===== config.mk =====
export PLATFORM = ihp-sg13g2
export DESIGN_NAME = accel_pkt_rx
export DESIGN_NICKNAME = d
export VERILOG_FILES = /design/src/rtl/accel_pkt_rx.sv
export SDC_FILE = /design/constraint.sdc
export NUM_CORES = 1
export LEC_CHECK = 0
export ABC_AREA = 1
export BUFFER_PORTS_ARGS = -buffer_cell sg13g2_buf_2
export CORE_ASPECT_RATIO = 0.8
export CORE_MARGIN = 24
export CORE_UTILIZATION = 30
export CTS_CLUSTER_DIAMETER = 30
export DETAILED_ROUTE_END_ITERATION = 10
export PLACE_DENSITY = 0.6
export SETUP_SLACK_MARGIN = 0.3
export SLEW_MARGIN = 10
export SYNTH_ARGS = -nofsm -noshare
export SYNTH_HDL_FRONTEND = slang
export SYNTH_SLANG_ARGS = --single-unit

===== constraint.sdc =====
create_clock -name clk -period 1.05 [get_ports clk]
set_input_delay 0.1575 -clock clk [delete_from_list [all_inputs] [get_ports clk]]
set_output_delay 0.1575 -clock clk [all_outputs]
set_load 0.05 [all_outputs]

===== src/rtl/accel_pkt_rx.sv =====
// Serial accelerometer packet receiver: 8N1 byte receiver plus two-byte packet
// tracker producing a 14-bit sample with valid/error pulses and inter-byte timeout.
module accel_pkt_rx #(
  parameter int BAUD_DIV = 868,
  parameter int IBTO     = 17360
) (
  input  logic        clk,
  input  logic        rst_n,
  input  logic        RX_A,
  output logic [13:0] Xmeas,
  output logic        accel_vld,
  output logic        frm_err
);

  localparam int CW = $clog2(BAUD_DIV);
  localparam int TW = $clog2(IBTO + 1);
  localparam logic [CW-1:0] HALF_M1 = CW'(BAUD_DIV / 2 - 1);
  localparam logic [CW-1:0] FULL_M1 = CW'(BAUD_DIV - 1);
  localparam logic [TW-1:0] TO_LAST = TW'(IBTO - 1);
  localparam logic [TW-1:0] TO_MAX  = TW'(IBTO);

  localparam logic [2:0] IDLE    = 3'd0;
  localparam logic [2:0] START   = 3'd1;
  localparam logic [2:0] DATA    = 3'd2;
  localparam logic [2:0] STOP    = 3'd3;
  localparam logic [2:0] WAIT_HI = 3'd4;

  logic          rx_meta_r, rx_sync_r, rx_prev_r;
  logic [2:0]    state_r, state_nx;
  logic [CW-1:0] baud_cnt_r, baud_nx;
  logic [2:0]    bit_idx_r, bit_nx;
  logic [7:0]    shift_r, shift_nx;
  logic          byte_ok_s, stop_bad_s, start_det_s, to_hit_s;
  logic          expect_lo_r, to_run_r;
  logic [6:0]    hi_r;
  logic [TW-1:0] to_cnt_r;

  // Two-flop synchronizer plus previous-value flop for falling-edge detection
  always_ff @(posedge clk or negedge rst_n) begin
    if (!rst_n) begin
      rx_meta_r <= 1'b1;
      rx_sync_r <= 1'b1;
      rx_prev_r <= 1'b1;
    end else begin
      rx_meta_r <= RX_A;
      rx_sync_r <= rx_meta_r;
      rx_prev_r <= rx_sync_r;
    end
  end

  // Byte receiver next-state logic; the bit counter is cleared whenever it reaches its terminal value
  always_comb begin
    state_nx    = state_r;
    baud_nx     = baud_cnt_r;
    bit_nx      = bit_idx_r;
    shift_nx    = shift_r;
    byte_ok_s   = 1'b0;
    stop_bad_s  = 1'b0;
    start_det_s = 1'b0;
    case (state_r)
      IDLE: begin
        if (rx_prev_r && !rx_sync_r) begin
          start_det_s = 1'b1;
          state_nx    = START;
          baud_nx     = {CW{1'b0}};
        end else begin
          state_nx = IDLE;
        end
      end
      START: begin
        if (baud_cnt_r == HALF_M1) begin
          baud_nx  = {CW{1'b0}};
          bit_nx   = 3'd0;
          state_nx = rx_sync_r ? IDLE : DATA;
        end else begin
          baud_nx = baud_cnt_r + CW'(1);
        end
      end
      DATA: begin
        if (baud_cnt_r == FULL_M1) begin
          baud_nx  = {CW{1'b0}};
          shift_nx = {rx_sync_r, shift_r[7:1]};
          bit_nx   = bit_idx_r + 3'd1;
          state_nx = (bit_idx_r == 3'd7) ? STOP : DATA;
        end else begin
          baud_nx = baud_cnt_r + CW'(1);
        end
      end
      STOP: begin
        if (baud_cnt_r == FULL_M1) begin
          baud_nx = {CW{1'b0}};
          if (rx_sync_r) begin
            byte_ok_s = 1'b1;
            state_nx  = IDLE;
          end else begin
            stop_bad_s = 1'b1;
            state_nx   = WAIT_HI;
          end
        end else begin
          baud_nx = baud_cnt_r + CW'(1);
        end
      end
      WAIT_HI: begin
        if (rx_sync_r) begin
          state_nx = IDLE;
        end else begin
          state_nx = WAIT_HI;
        end
      end
      default: begin
        state_nx = IDLE;
        baud_nx  = {CW{1'b0}};
      end
    endcase
  end

  // Byte receiver state registers
  always_ff @(posedge clk or negedge rst_n) begin
    if (!rst_n) begin
      state_r    <= IDLE;
      baud_cnt_r <= {CW{1'b0}};
      bit_idx_r  <= 3'd0;
      shift_r    <= 8'h00;
    end else begin
      state_r    <= state_nx;
      baud_cnt_r <= baud_nx;
      bit_idx_r  <= bit_nx;
      shift_r    <= shift_nx;
    end
  end

  // A start detect in the same cycle wins over the timeout, so a byte that just made it is not flagged
  assign to_hit_s = to_run_r && !start_det_s && (to_cnt_r == TO_LAST);

  // Packet tracker, inter-byte timeout and registered outputs; at most one pulse source fires per cycle
  always_ff @(posedge clk or negedge rst_n) begin
    if (!rst_n) begin
      expect_lo_r <= 1'b0;
      hi_r        <= 7'h00;
      to_run_r    <= 1'b0;
      to_cnt_r    <= {TW{1'b0}};
      Xmeas       <= 14'h0000;
      accel_vld   <= 1'b0;
      frm_err     <= 1'b0;
    end else begin
      accel_vld <= 1'b0;
      frm_err   <= 1'b0;
      if (stop_bad_s) begin
        frm_err     <= 1'b1;
        expect_lo_r <= 1'b0;
        to_run_r    <= 1'b0;
        to_cnt_r    <= {TW{1'b0}};
      end else if (byte_ok_s) begin
        if (shift_r[7]) begin
          hi_r        <= shift_r[6:0];
          frm_err     <= expect_lo_r;
          expect_lo_r <= 1'b1;
          to_run_r    <= 1'b1;
          to_cnt_r    <= {TW{1'b0}};
        end else begin
          if (expect_lo_r) begin
            Xmeas     <= {hi_r, shift_r[6:0]};
            accel_vld <= 1'b1;
          end else begin
            frm_err <= 1'b1;
          end
          expect_lo_r <= 1'b0;
          to_run_r    <= 1'b0;
          to_cnt_r    <= {TW{1'b0}};
        end
      end else if (to_hit_s) begin
        frm_err     <= 1'b1;
        expect_lo_r <= 1'b0;
        to_run_r    <= 1'b0;
        to_cnt_r    <= TO_MAX;
      end else if (start_det_s) begin
        to_run_r <= 1'b0;
      end else if (to_run_r) begin
        to_cnt_r <= to_cnt_r + TW'(1);
      end else begin
        to_run_r <= 1'b0;
      end
    end
  end

endmodule


===== ihp-sg13g2_excerpts/config.mk =====
# From ihp-sg13g2/config.mk (excerpt)
# The design's config.mk overrides what is set with ?=.
export DONT_USE_CELLS += \
sg13g2_lgcp_1 \
sg13g2_sighold \
sg13g2_slgcp_1 \
sg13g2_dfrbp_2
export IO_PLACER_V ?= Metal2
export IO_PLACER_H ?= Metal3
export CORE_MARGIN ?= 17.5
export PLACE_DENSITY ?= 0.65
export MIN_ROUTING_LAYER    ?= Metal2
export MAX_ROUTING_LAYER    ?= Metal5

===== ihp-sg13g2_excerpts/tech.lef =====
# From ihp-sg13g2/lef/sg13g2_tech.lef (excerpt)
LAYER Metal1
  TYPE ROUTING ;
  DIRECTION HORIZONTAL ;
  PITCH 0.42 ;
  WIDTH 0.16 ;
END Metal1
LAYER Metal2
  TYPE ROUTING ;
  DIRECTION VERTICAL ;
  PITCH 0.48 ;
  WIDTH 0.20 ;
END Metal2
LAYER Metal3
  TYPE ROUTING ;
  DIRECTION HORIZONTAL ;
  PITCH 0.42 ;
  WIDTH 0.20 ;
END Metal3
LAYER Metal4
  TYPE ROUTING ;
  DIRECTION VERTICAL ;
  PITCH 0.48 ;
  WIDTH 0.20 ;
END Metal4
LAYER Metal5
  TYPE ROUTING ;
  DIRECTION HORIZONTAL ;
  PITCH 0.42 ;
  WIDTH 0.20 ;
END Metal5
# From ihp-sg13g2/lef/sg13g2_stdcell.lef (excerpt)
SITE CoreSite
  CLASS CORE ;
  SIZE 0.48 BY 3.78 ;
END CoreSite

===== ihp-sg13g2_excerpts/setRC.tcl =====
# From ihp-sg13g2/setRC.tcl (excerpt)
# kohm/um and pF/um, for estimates until the routed wires are extracted.
set_layer_rc -layer Metal2 -resistance 2.53519E-03 -capacitance 1.69121E-04
set_layer_rc -layer Metal3 -resistance 1.54329E-03 -capacitance 1.82832E-04
set_layer_rc -layer Metal4 -resistance 6.31424E-04 -capacitance 1.66454E-04
set_layer_rc -layer Metal5 -resistance 6.84051E-04 -capacitance 8.57431E-05
set_wire_rc -signal -resistance 2.07259E-03 -capacitance 1.73072E-04
set_wire_rc -clock -resistance 2.48603E-03 -capacitance 1.44812E-04

===== ihp-sg13g2_excerpts/cells.lib =====
/* Parts of the Liberty data used for synthesis and timing (excerpt, values as in the source).
   Cells: for some kinds of gate, the type with the most total area after synthesis (run 1). Some
   cells of the worst setup path after synthesis (run 1) are included. Some of that path's arcs have
   their delay table, with only the index points near the path's slews and loads. Everything else is
   left out. */
/* ihp-sg13g2/lib/sg13g2_stdcell_typ_1p20V_25C.lib */
library (sg13g2_stdcell_typ_1p20V_25C) {
  delay_model : table_lookup;
  capacitive_load_unit (1,pf);
  leakage_power_unit : "1pW";
  time_unit : "1ns";
  voltage_unit : "1V";
  input_threshold_pct_fall : 50;
  input_threshold_pct_rise : 50;
  nom_temperature : 25;
  nom_voltage : 1.2;
  output_threshold_pct_fall : 50;
  output_threshold_pct_rise : 50;
  slew_lower_threshold_pct_fall : 20;
  slew_lower_threshold_pct_rise : 20;
  slew_upper_threshold_pct_fall : 80;
  slew_upper_threshold_pct_rise : 80;
  operating_conditions (sg13g2_stdcell_typ_1p20V_25C) {
    process : 1;
    temperature : 25;
    voltage : 1.2;
  }
  lu_table_template (TIMING_DELAY_7x7ds1) {
    variable_1 : input_net_transition;
    variable_2 : total_output_net_capacitance;
  }
  cell (sg13g2_dfrbpq_1) {
    area : 48.9888;
    cell_leakage_power : 510.516;
    pin (Q) {
      direction : "output";
      function : "IQ";
      max_capacitance : 0.3;
      timing () {
        related_pin : "CLK";
        timing_sense : non_unate;
        timing_type : rising_edge;
        cell_rise (TIMING_DELAY_7x7ds1) {
          index_1 ("0.0186, 0.0966, 0.174");
          index_2 ("0.001, 0.0234");
          values ( \
            "0.156312, 0.221556", \
            "0.193883, 0.259702", \
            "0.219552, 0.28525" \
          );
        }
      }
    }
    pin (CLK) {
      direction : "input";
      capacitance : 0.00276968;
      rise_capacitance : 0.00296935;
      fall_capacitance : 0.00253673;
    }
    pin (D) {
      direction : "input";
      capacitance : 0.00141962;
      rise_capacitance : 0.00140953;
      fall_capacitance : 0.00142972;
    }
    pin (RESET_B) {
      direction : "input";
      capacitance : 0.00508666;
      rise_capacitance : 0.00509659;
      fall_capacitance : 0.00507838;
    }
    ff (IQ,IQN) {
      clear : "RESET_B'";
      clocked_on : "CLK";
      next_state : "D";
    }
  }
  cell (sg13g2_inv_1) {
    area : 5.4432;
    cell_leakage_power : 63.0032;
    pin (Y) {
      direction : "output";
      function : "!(A)";
      max_capacitance : 0.3;
    }
    pin (A) {
      direction : "input";
      capacitance : 0.00286745;
      rise_capacitance : 0.0029192;
      fall_capacitance : 0.00281571;
    }
  }
  cell (sg13g2_nand2_1) {
    area : 7.2576;
    cell_leakage_power : 81.2456;
    pin (Y) {
      direction : "output";
      function : "!(A*B)";
      max_capacitance : 0.3;
    }
    pin (A) {
      direction : "input";
      capacitance : 0.00288593;
      rise_capacitance : 0.00292764;
      fall_capacitance : 0.00284422;
    }
    pin (B) {
      direction : "input";
      capacitance : 0.00297812;
      rise_capacitance : 0.00309603;
      fall_capacitance : 0.0028602;
    }
  }
  cell (sg13g2_nand2_2) {
    area : 10.8864;
    pin (Y) {
      direction : "output";
      function : "!(A*B)";
      max_capacitance : 0.6;
      timing () {
        related_pin : "A";
        timing_sense : negative_unate;
        timing_type : combinational;
        cell_rise (TIMING_DELAY_7x7ds1) {
          index_1 ("0.0186, 0.0966, 0.174, 0.3294");
          index_2 ("0.001, 0.0468, 0.078");
          values ( \
            "0.0204448, 0.0866931, 0.130066", \
            "0.0389719, 0.129352, 0.17423", \
            "0.0479238, 0.162963, 0.213153", \
            "0.0586559, 0.215349, 0.278572" \
          );
        }
        cell_fall (TIMING_DELAY_7x7ds1) {
          index_1 ("0.0186, 0.0966, 0.174");
          index_2 ("0.001, 0.0468");
          values ( \
            "0.027759, 0.128487", \
            "0.0486642, 0.169885", \
            "0.0604594, 0.205843" \
          );
        }
      }
    }
    pin (A) {
      direction : "input";
      capacitance : 0.00559162;
      rise_capacitance : 0.00568422;
      fall_capacitance : 0.00549903;
    }
    pin (B) {
      direction : "input";
      capacitance : 0.00571313;
      rise_capacitance : 0.00595231;
      fall_capacitance : 0.00547395;
    }
  }
  cell (sg13g2_nor2_1) {
    area : 7.2576;
    cell_leakage_power : 82.9235;
    pin (Y) {
      direction : "output";
      function : "!(A+B)";
      max_capacitance : 0.3;
    }
    pin (A) {
      direction : "input";
      capacitance : 0.00304068;
      rise_capacitance : 0.00301218;
      fall_capacitance : 0.00306918;
    }
    pin (B) {
      direction : "input";
      capacitance : 0.00291906;
      rise_capacitance : 0.00299277;
      fall_capacitance : 0.00284534;
    }
  }
  cell (sg13g2_nor3_2) {
    area : 16.3296;
    pin (Y) {
      direction : "output";
      function : "!(A+B+C)";
      max_capacitance : 0.6;
      timing () {
        related_pin : "C";
        timing_sense : negative_unate;
        timing_type : combinational;
        cell_rise (TIMING_DELAY_7x7ds1) {
          index_1 ("0.0186, 0.0966, 0.174, 0.3294");
          index_2 ("0.001, 0.0468");
          values ( \
            "0.0462979, 0.253526", \
            "0.0695274, 0.282839", \
            "0.0837911, 0.313448", \
            "0.103388, 0.372808" \
          );
        }
      }
    }
    pin (A) {
      direction : "input";
      capacitance : 0.00575969;
      rise_capacitance : 0.00569391;
      fall_capacitance : 0.00582547;
    }
    pin (B) {
      direction : "input";
      capacitance : 0.0057518;
      rise_capacitance : 0.00575015;
      fall_capacitance : 0.00575344;
    }
    pin (C) {
      direction : "input";
      capacitance : 0.00557185;
      rise_capacitance : 0.00574315;
      fall_capacitance : 0.00540054;
    }
  }
  cell (sg13g2_o21ai_1) {
    area : 9.072;
    cell_leakage_power : 126.64;
    pin (Y) {
      direction : "output";
      function : "!((A1+A2)*B1)";
      max_capacitance : 0.3;
    }
    pin (A1) {
      direction : "input";
      capacitance : 0.00337155;
      rise_capacitance : 0.00346418;
      fall_capacitance : 0.00327892;
    }
    pin (A2) {
      direction : "input";
      capacitance : 0.0033406;
      rise_capacitance : 0.00352754;
      fall_capacitance : 0.00315366;
    }
    pin (B1) {
      direction : "input";
      capacitance : 0.00320963;
      rise_capacitance : 0.00329962;
      fall_capacitance : 0.00311964;
    }
  }
}

# The excerpt's cells in the synthesized netlist (run 1)
# synth_cell_usage
cell,count,total_area_um2
dfrbpq_1,67,3282.2
nand2_1,43,312.1
inv_1,52,283.0
o21ai_1,30,272.2
nor2_1,37,268.5
nand2_2,5,54.4
nor3_2,3,49.0
types not in the excerpt (20),88,914.4
total,325,5435.9

# Worst setup path after synthesis (run 1), arc by arc
# OpenSTA, ideal clock, no wires.
# synth_path_start
kind,register -> register
launch_clock_arrival_ns,0.0000
# synth_path_arcs
cell,arc,edges,in_slew_ns,fanout,output_load_pF,arc_delay_ns,out_arrival_ns
dfrbpq_1,CLK->Q,rise->rise,0.0000,3,0.0092,0.1711,0.1711
nand3_1,C->Y,rise->fall,0.0485,3,0.0112,0.1299,0.3010
nor3_2,C->Y,fall->rise,0.1182,3,0.0089,0.1112,0.4122
nand4_1,A->Y,rise->fall,0.1056,4,0.0133,0.1886,0.6008
nor3_2,C->Y,fall->rise,0.1858,3,0.0088,0.1250,0.7258
nand4_1,A->Y,rise->fall,0.1145,2,0.0077,0.1442,0.8700
nand2_2,A->Y,fall->rise,0.1317,2,0.0088,0.0602,0.9302
nand2_2,A->Y,rise->fall,0.0485,1,0.0055,0.0464,0.9767
nand2_2,A->Y,fall->rise,0.0364,1,0.0029,0.0277,1.0044
nand2_1,A->Y,rise->fall,0.0227,1,0.0014,0.0332,1.0375
# synth_path_end
arrival_ns,1.0375
required_ns,0.9312
path_slack_ns,-0.1064

==> flow_metrics.py, run 1 <==
metrics = {
    "yosys": {
        "syn_inst": 325,
        "ys_warn_count": 1,
        "synth.distinct_cells": 27,
        "yosys.area.top_type": "dfrbpq_1",
        "synthTopCellsByArea": "dfrbpq_1, nand2_1, inv_1",
        "yosysSeqAreaShare": 0.604,
        "ys_ff_latch": 67,
        "synth_flop_cell": "dfrbpq_1",
        "synthesis.area_mm2": 0.00544,
        "avgSynthCellArea_um2": 16.7,
        "syn_nets": 328,
        "netlist.area_leader.share": 0.604,
    },
    "setup_path": {
        "r2r_start": "baud_cnt_r[1]",
        "setup.worst_path.start": "baud_cnt_r[1]",
        "critPathKind": "reg2reg",
        "crit_arrival_ps": 1410,
        "cp_num_buf_inv": 3,
        "endpoint": "bit_idx_r[0]",
        "critical_path.most_common_cell": "nor2_2",
        "crit_path_end_kind": "flip-flop",
        "path_max_fanout": 3,
        "slowest_delay_ps": 180,
        "cp.required_ps": 1230,
        "path_delay_family": "simple AND/OR/NAND/NOR gates",
        "r2r-end": "bit_idx_r[0]",
        "path_cells": "nand3_1 > buf_1 > nor2_2 > nand4_1 > nor2b_2 > nor2_2 > nor2_2 > buf_1 > buf_2 > a21oi_2",
        "crit_cells": 10,
        "reg2reg_setup_slack_ps": -180,
        "cpMaxStageDelayCell": "dfrbpq_2",
        "reg2reg_depth": 10,
        "crit_path_start_kind": "flip-flop",
    },
    "sta": {
        "min_period_over_period": 1.17,
        "setup_viol": 60,
        "tightestPinTransition_ps": 238,
        "fin_ws_ps": -180,
        "hold_viol_final": 0,
        "drv_slew": 0,
        "rsz0062_at_grt": "true",
        "clock_skew_ps": 7.14,
        "slew_headroom": 0.905,
        "whs_ps": 120,
        "fin_tns_setup_ps": -7230,
        "drv_fanout": 1,
        "finalCriticalPeriod_ps": 1230,
        "clock.fmax_mhz": 813,
    },
    "die": {
        "die_width_um": 199,
        "die_y_um": 168,
        "initial_core_util": 0.309,
        "num_rows": 31,
        "ioPinCount": 19,
        "taps": 0,
        "core-area_mm2": 0.0176,
        "dieArea_mm2": 0.0334,
    },
    "grt": {
        "grt_max_degree": 17,
        "antenna_found_initial": 0,
        "gr-usage-all-layers": 0.0424,
        "grt.overflow.total": 0,
        "grt_pass1_vias": 2785,
        "grt_pass1_wl_um": 16400,
    },
    "route": {
        "wl_metal3_um": 4580,
        "drt_pass1_iterations": 5,
        "wirelength_um": 10400,
        "wl_per_cell_um": 20.7,
        "metal4_length_um": 142,
        "drc": 0,
        "drtIter0Drc": 101,
        "wl_metal2_um": 5640,
        "routed.top_layer": "Metal5",
        "via_count": 2699,
        "ant_nets": 0,
        "routed_via_density": 5.38,
    },
    "clock_network": {
        "numCtsBuffers": 17,
        "h-tree-depth": 4,
        "clk_pin_slew_worst_paths_ps": 30,
        "cts_tree": "done",
        "insertion_delay_ps": 290,
        "clockBufferDepth": 2,
        "root_buffer": "buf_8",
        "clock_sinks": 67,
    },
    "power": {
        "finalPower_mw": 7.77,
        "leakage_nw": 652,
        "ir_drop_mv": 12.9,
        "powerDensity_mw_per_mm2": 929,
    },
    "hold_path": {
        "min_path_type": "in2async",
    },
    "place": {
        "place_ws_ps": -203,
        "placed_cell_area_mm2": 0.00646,
        "dp_hpwl_um": 7130,
        "dp.cells": 428,
        "io_buffer_count": 18,
        "gp_congestion": 0.472,
    },
    "status": {
        "status": "finished with violations",
        "violations": "fanout limit, setup timing",
    },
    "finish": {
        "nNetsFinal": 492,
        "layout.area.seq_mm2": 0.00332,
        "n_antenna_cell": 0,
        "multi_input_area_mm2": 0.00211,
        "final_area_mm2": 0.00836,
        "post-route-util": 0.475,
        "layout-drive-gt1-share": 0.378,
        "fillCellCount": 1000,
        "final_cells": 502,
        "area_growth_pct": 53.8,
    },
    "run": {
        "maxCapViolations": 0,
    },
}
## flip-flops by register name, indices dropped and copies added, names as in the netlist, 3 cells and up
name        cells
baud_cnt_r     10
Xmeas          14
shift_r         8
hi_r            7
bit_idx_r       3
to_cnt_r       15
state_r         3
## synthesized netlist by cell type, types with 3 or more instances
| master | number |
|---|---|
| nand2_1 | 43 |
| nand2_2 | 5 |
| nor2_1 | 37 |
| nor3_1 | 17 |
| a21oi_1 | 22 |
| dfrbpq_1 | 67 |
| nand3_1 | 9 |
| o21ai_1 | 30 |
| nand4_1 | 7 |
| buf_2 | 4 |
| inv_1 | 52 |
| nor2b_1 | 4 |
| mux2_1 | 7 |
| nor3_2 | 3 |
## worst min-delay path by stage
stage              endpoint  slack [ps]  cells past startpoint
4_1_cts        to_cnt_r[11]         110                      1
2_1_floorplan     rx_sync_r         180                      0
3_5_place_dp      rx_sync_r         180                      0
5_1_grt        to_cnt_r[11]         120                      1
6_report       to_cnt_r[11]         120                      1
3_3_place_gp      rx_sync_r         190                      0
## layout make-up
cell class / instances / share of cell area
Timing Repair Buffer: 152 / 0.209
Multi-Input combinational cell: 198 / 0.253
Clock buffer: 19 / 0.0913
Clock inverter: 13 / 0.00846
Inverter: 53 / 0.0406
Sequential cell: 67 / 0.397
## report_power, final
part	internal (mW)	switching (mW)	total, mW
logic	0.364	0.399	0.763
clock network	2.33	0.943	3.28
registers	3.68	0.0520	3.73
total	6.38	1.39	7.77
## routing by layer
metal	up-vias	GRT usage
Metal5	-	0
Metal4	4	0
Metal3	42	0.0712
Metal2	1201	0.102
Metal1	1452	-
## worst reg2reg max path: cells and delay by family (launching register included)
| kind | cells | stage delay [ps] |
|---|---|---|
| buf+inv | 3 | 290 |
| flops | 1 | 180 |
| simple gates | 6 | 610 |
| compound gates | 1 | 30 |
## repair_timing
item / in CTS / in global routing
hold buffers: 1 / 0
pin swaps: 16 / 11
resized for setup: 93 / 44
setup buffers: 23 / 18
gates cloned: 0 / 0
endpoints found under the hold margin: 1 / 0
endpoints found under the setup margin: 80 / 80
## cells by family (layout without fill, tap and decap cells)
logic type | count (synthesis) | after routing | share of synthesized area
AO/OA/AOI/OAI | 56 | 56 | 0.0968
XOR/XNOR | 1 | 1 | 0.00267
buffers and inverters | 60 | 237 | 0.0654
flip-flops | 67 | 67 | 0.604
multiplexers | 7 | 7 | 0.0234
AND/OR/NAND/NOR | 134 | 134 | 0.208
## cells in the final DEF (no fill, tap or decap), types with 2 or more instances in the layout
| cell type | instances |
|---|---|
| nor2_1 | 18 |
| nand4_1 | 7 |
| inv_1 | 52 |
| buf_8 | 26 |
| dfrbpq_1 | 44 |
| nand2_1 | 25 |
| a21oi_2 | 15 |
| a21oi_1 | 8 |
| inv_4 | 7 |
| buf_2 | 27 |
| buf_16 | 20 |
| nand2b_1 | 2 |
| buf_4 | 4 |
| nor2_2 | 20 |
| o21ai_1 | 30 |
| nor2b_1 | 2 |
| dfrbpq_2 | 23 |
| nor2b_2 | 2 |
| nand3b_1 | 2 |
| nand3_1 | 9 |
| nor3_1 | 5 |
| buf_1 | 93 |
| mux2_1 | 7 |
| nand2_2 | 23 |
| inv_2 | 7 |
| a221oi_1 | 2 |
| nor3_2 | 15 |
(Power assumes the default switching activity.)
==> run 2: changes to the inputs <==
--- a/config.mk
+++ b/config.mk
@@ -8,2 +8,3 @@
 export ABC_AREA = 1
+export ABC_CLOCK_PERIOD_IN_PS = 1050
 export BUFFER_PORTS_ARGS = -buffer_cell sg13g2_buf_2
==> constraint.sdc (replaced) <==
create_clock -name clk -period 1.05 [get_ports clk]
set_input_delay 0.21 -clock clk [delete_from_list [all_inputs] [get_ports clk]]
set_output_delay 0.21 -clock clk [all_outputs]
set_load 0.05 [all_outputs]
==> run 2 against run 1 <==
Sequential share of layout area is 0.11 points lower. Via count increased by 0.48%. Core utilization grew 0.13 points. Setup slack worse by 15 ps. Die area did not move. The flow still finishes with violations (fanout limit, setup timing). Clock skew is 0.58 ps higher. Highest routed layer is now Metal4. Clock power about the same.
==> flow_metrics.py, run 2 (same netlist as run 1, synthesis figures left out) <==
metrics = {
    "sta": {
        "clock_skew_ps": 7.73,
        "hold_viol_final": 0,
        "slew_headroom": 0.911,
        "min_period_over_period": 1.19,
        "fin_ws_ps": -194,
        "clock.fmax_mhz": 804,
        "drv_slew": 0,
        "setup_viol": 62,
        "finalCriticalPeriod_ps": 1240,
        "drv_fanout": 1,
        "fin_tns_setup_ps": -6760,
        "tightestPinTransition_ps": 222,
        "rsz0062_at_grt": "true",
    },
    "finish": {
        "nNetsFinal": 499,
        "final_cells": 509,
        "n_antenna_cell": 0,
        "post-route-util": 0.476,
        "layout-drive-gt1-share": 0.385,
        "layout_common_cells": "buf_1, inv_1, dfrbpq_1, o21ai_1, buf_8",
        "reg_top3": "to_cnt_r: 15 flops, Xmeas: 14 flops, baud_cnt_r: 10 flops",
        "regMostFlops": "to_cnt_r",
        "final_common_cell": "buf_1",
        "largest_reg_flops": 15,
        "area_growth_pct": 54.3,
    },
    "place": {
        "io_buffer_count": 18,
        "dp.cells": 428,
        "place_ws_ps": -185,
        "gp_congestion": 0.472,
        "dp_hpwl_um": 6930,
    },
    "power": {
        "swShare": 0.182,
        "powerDensity_mw_per_mm2": 944,
        "leakage_nw": 651,
        "intPower_mw": 6.47,
        "clockPowerShare": 0.414,
        "ir_drop_mv": 9.96,
        "finalPower_mw": 7.91,
        "p_sw_mw": 1.44,
        "power_frac_seq": 0.474,
        "pwr-share-comb": 0.112,
    },
    "setup_path": {
        "slowest_delay_ps": 190,
        "cpMaxStageDelayCell": "dfrbpq_1",
        "crit_path_start_kind": "flip-flop",
        "path_cells": "nand3_1 > nor3_2 > nand4_1 > nor3_2 > buf_1 > nand2_2 > inv_2 > nand3_1 > a22oi_1",
        "path_max_fanout": 3,
        "cp.required_ps": 1220,
        "crit_arrival_ps": 1410,
        "critPathKind": "reg2reg",
        "crit_path_end_kind": "flip-flop",
    },
    "route": {
        "drtIter0Drc": 139,
        "ant_nets": 0,
        "via_count": 2712,
        "wirelength_um": 10800,
        "routed_via_density": 5.33,
        "drt_pass1_iterations": 4,
        "drc": 0,
        "wl_per_cell_um": 21.3,
    },
    "clock_network": {
        "clk_pin_slew_worst_paths_ps": 30,
        "numCtsBuffers": 17,
        "insertion_delay_ps": 290,
        "clockBufferDepth": 2,
        "h-tree-depth": 4,
        "root_buffer": "buf_8",
        "cts_tree": "done",
        "clock_sinks": 67,
    },
    "grt": {
        "grt_pass1_vias": 2808,
        "metal2_usage": 0.109,
        "gr-usage-all-layers": 0.0440,
        "grt_pass1_wl_um": 16900,
        "use_metal4": 0,
        "grt.overflow.total": 0,
        "antenna_found_initial": 0,
        "metal3_usage": 0.0709,
        "grt_max_degree": 17,
        "grt.busiest_layer": "Metal2",
    },
    "die": {
        "taps": 0,
        "ioPinCount": 19,
        "die_width_um": 199,
        "die_y_um": 168,
        "dieArea_mm2": 0.0334,
        "num_rows": 31,
        "core-area_mm2": 0.0176,
        "initial_core_util": 0.309,
    },
    "run": {
        "maxCapViolations": 0,
    },
    "hold_path": {
        "min_path_type": "in2reg",
    },
    "status": {
        "violations": "fanout limit, setup timing",
        "status": "finished with violations",
    },
}
-- run 2: changes by cell type in the layout (fill, tap and decap cells not counted), sizes merged --
cell,previous run,this run
buf,170,178
dlygate4sd3,1,0
-- run 2: path summary, 6_finish.rpt --
kind / end / slack (ps) / startpoint / cells after the start
min in group asynchronous: to_cnt_r[13] / 140 / rst_n / 1
worst max-delay path: to_cnt_r[13] / -190 / to_cnt_r[1] / 9
worst min register to register: rx_sync_r / 200 / rx_meta_r / 0
worst max register to register: to_cnt_r[13] / -190 / to_cnt_r[1] / 9
max in group asynchronous: hi_r[0] / 560 / rst_n / 3
worst min-delay path: rx_meta_r / 20 / RX_A / 2
-- run 2: stage by stage --
stage | hold WS [ps] | area [um2]
finish | 22.6 | 8390
global route | 5.37 | 8390
CTS | 15.9 | 7980
detailed placement | 192 | 6450
global placement | 189 | 6450
floorplan | 184 | 5600
-- run 2: final cells by class --
cell class	instances	area, um2
clock buffers	19	764
multi-input cells	198	2130
fillers	1006	9220
clock inverters	13	70.8
repair buffers	159	1730
flip-flops and latches	67	3320
inverters	53	365
-- run 2: critical path: cells and delay by family, from the launching register on --
| kind | cells | cell delay (ps) |
|---|---|---|
| AND/OR/NAND/NOR | 6 | 680 |
| flip-flops | 1 | 190 |
| buffers and inverters | 2 | 150 |
| AO/OA/AOI/OAI | 1 | 80 |
-- run 2: routing by layer --
metal / wire length [um] / share of wire / vias to the layer above
Metal5: 0 / 0 / -
Metal1: - / - / 1473
Metal3: 4550 / 0.42 / 28
Metal2: 6160 / 0.57 / 1211
Metal4: 134 / 0.012 / 0
-- run 2: power by group through the flow --
stage	clock network, mW	logic (mW)	registers, mW
final	3.28	0.890	3.75
after global placement	0	0.587	3.74
after floorplan	0	0.285	3.77
after detailed placement	0	0.590	3.75
after CTS	3.31	0.691	3.73
after global routing	3.45	0.995	3.76
-- run 2: what timing repair did --
| action | 4_1_cts | 5_1_grt |
|---|---|---|
| pin swaps | 15 | 24 |
| endpoints found under the hold margin | 0 | 0 |
| endpoints found under the setup margin | 80 | 80 |
| setup buffers | 33 | 16 |
| hold buffers | 0 | 0 |
| gates resized for setup | 90 | 62 |
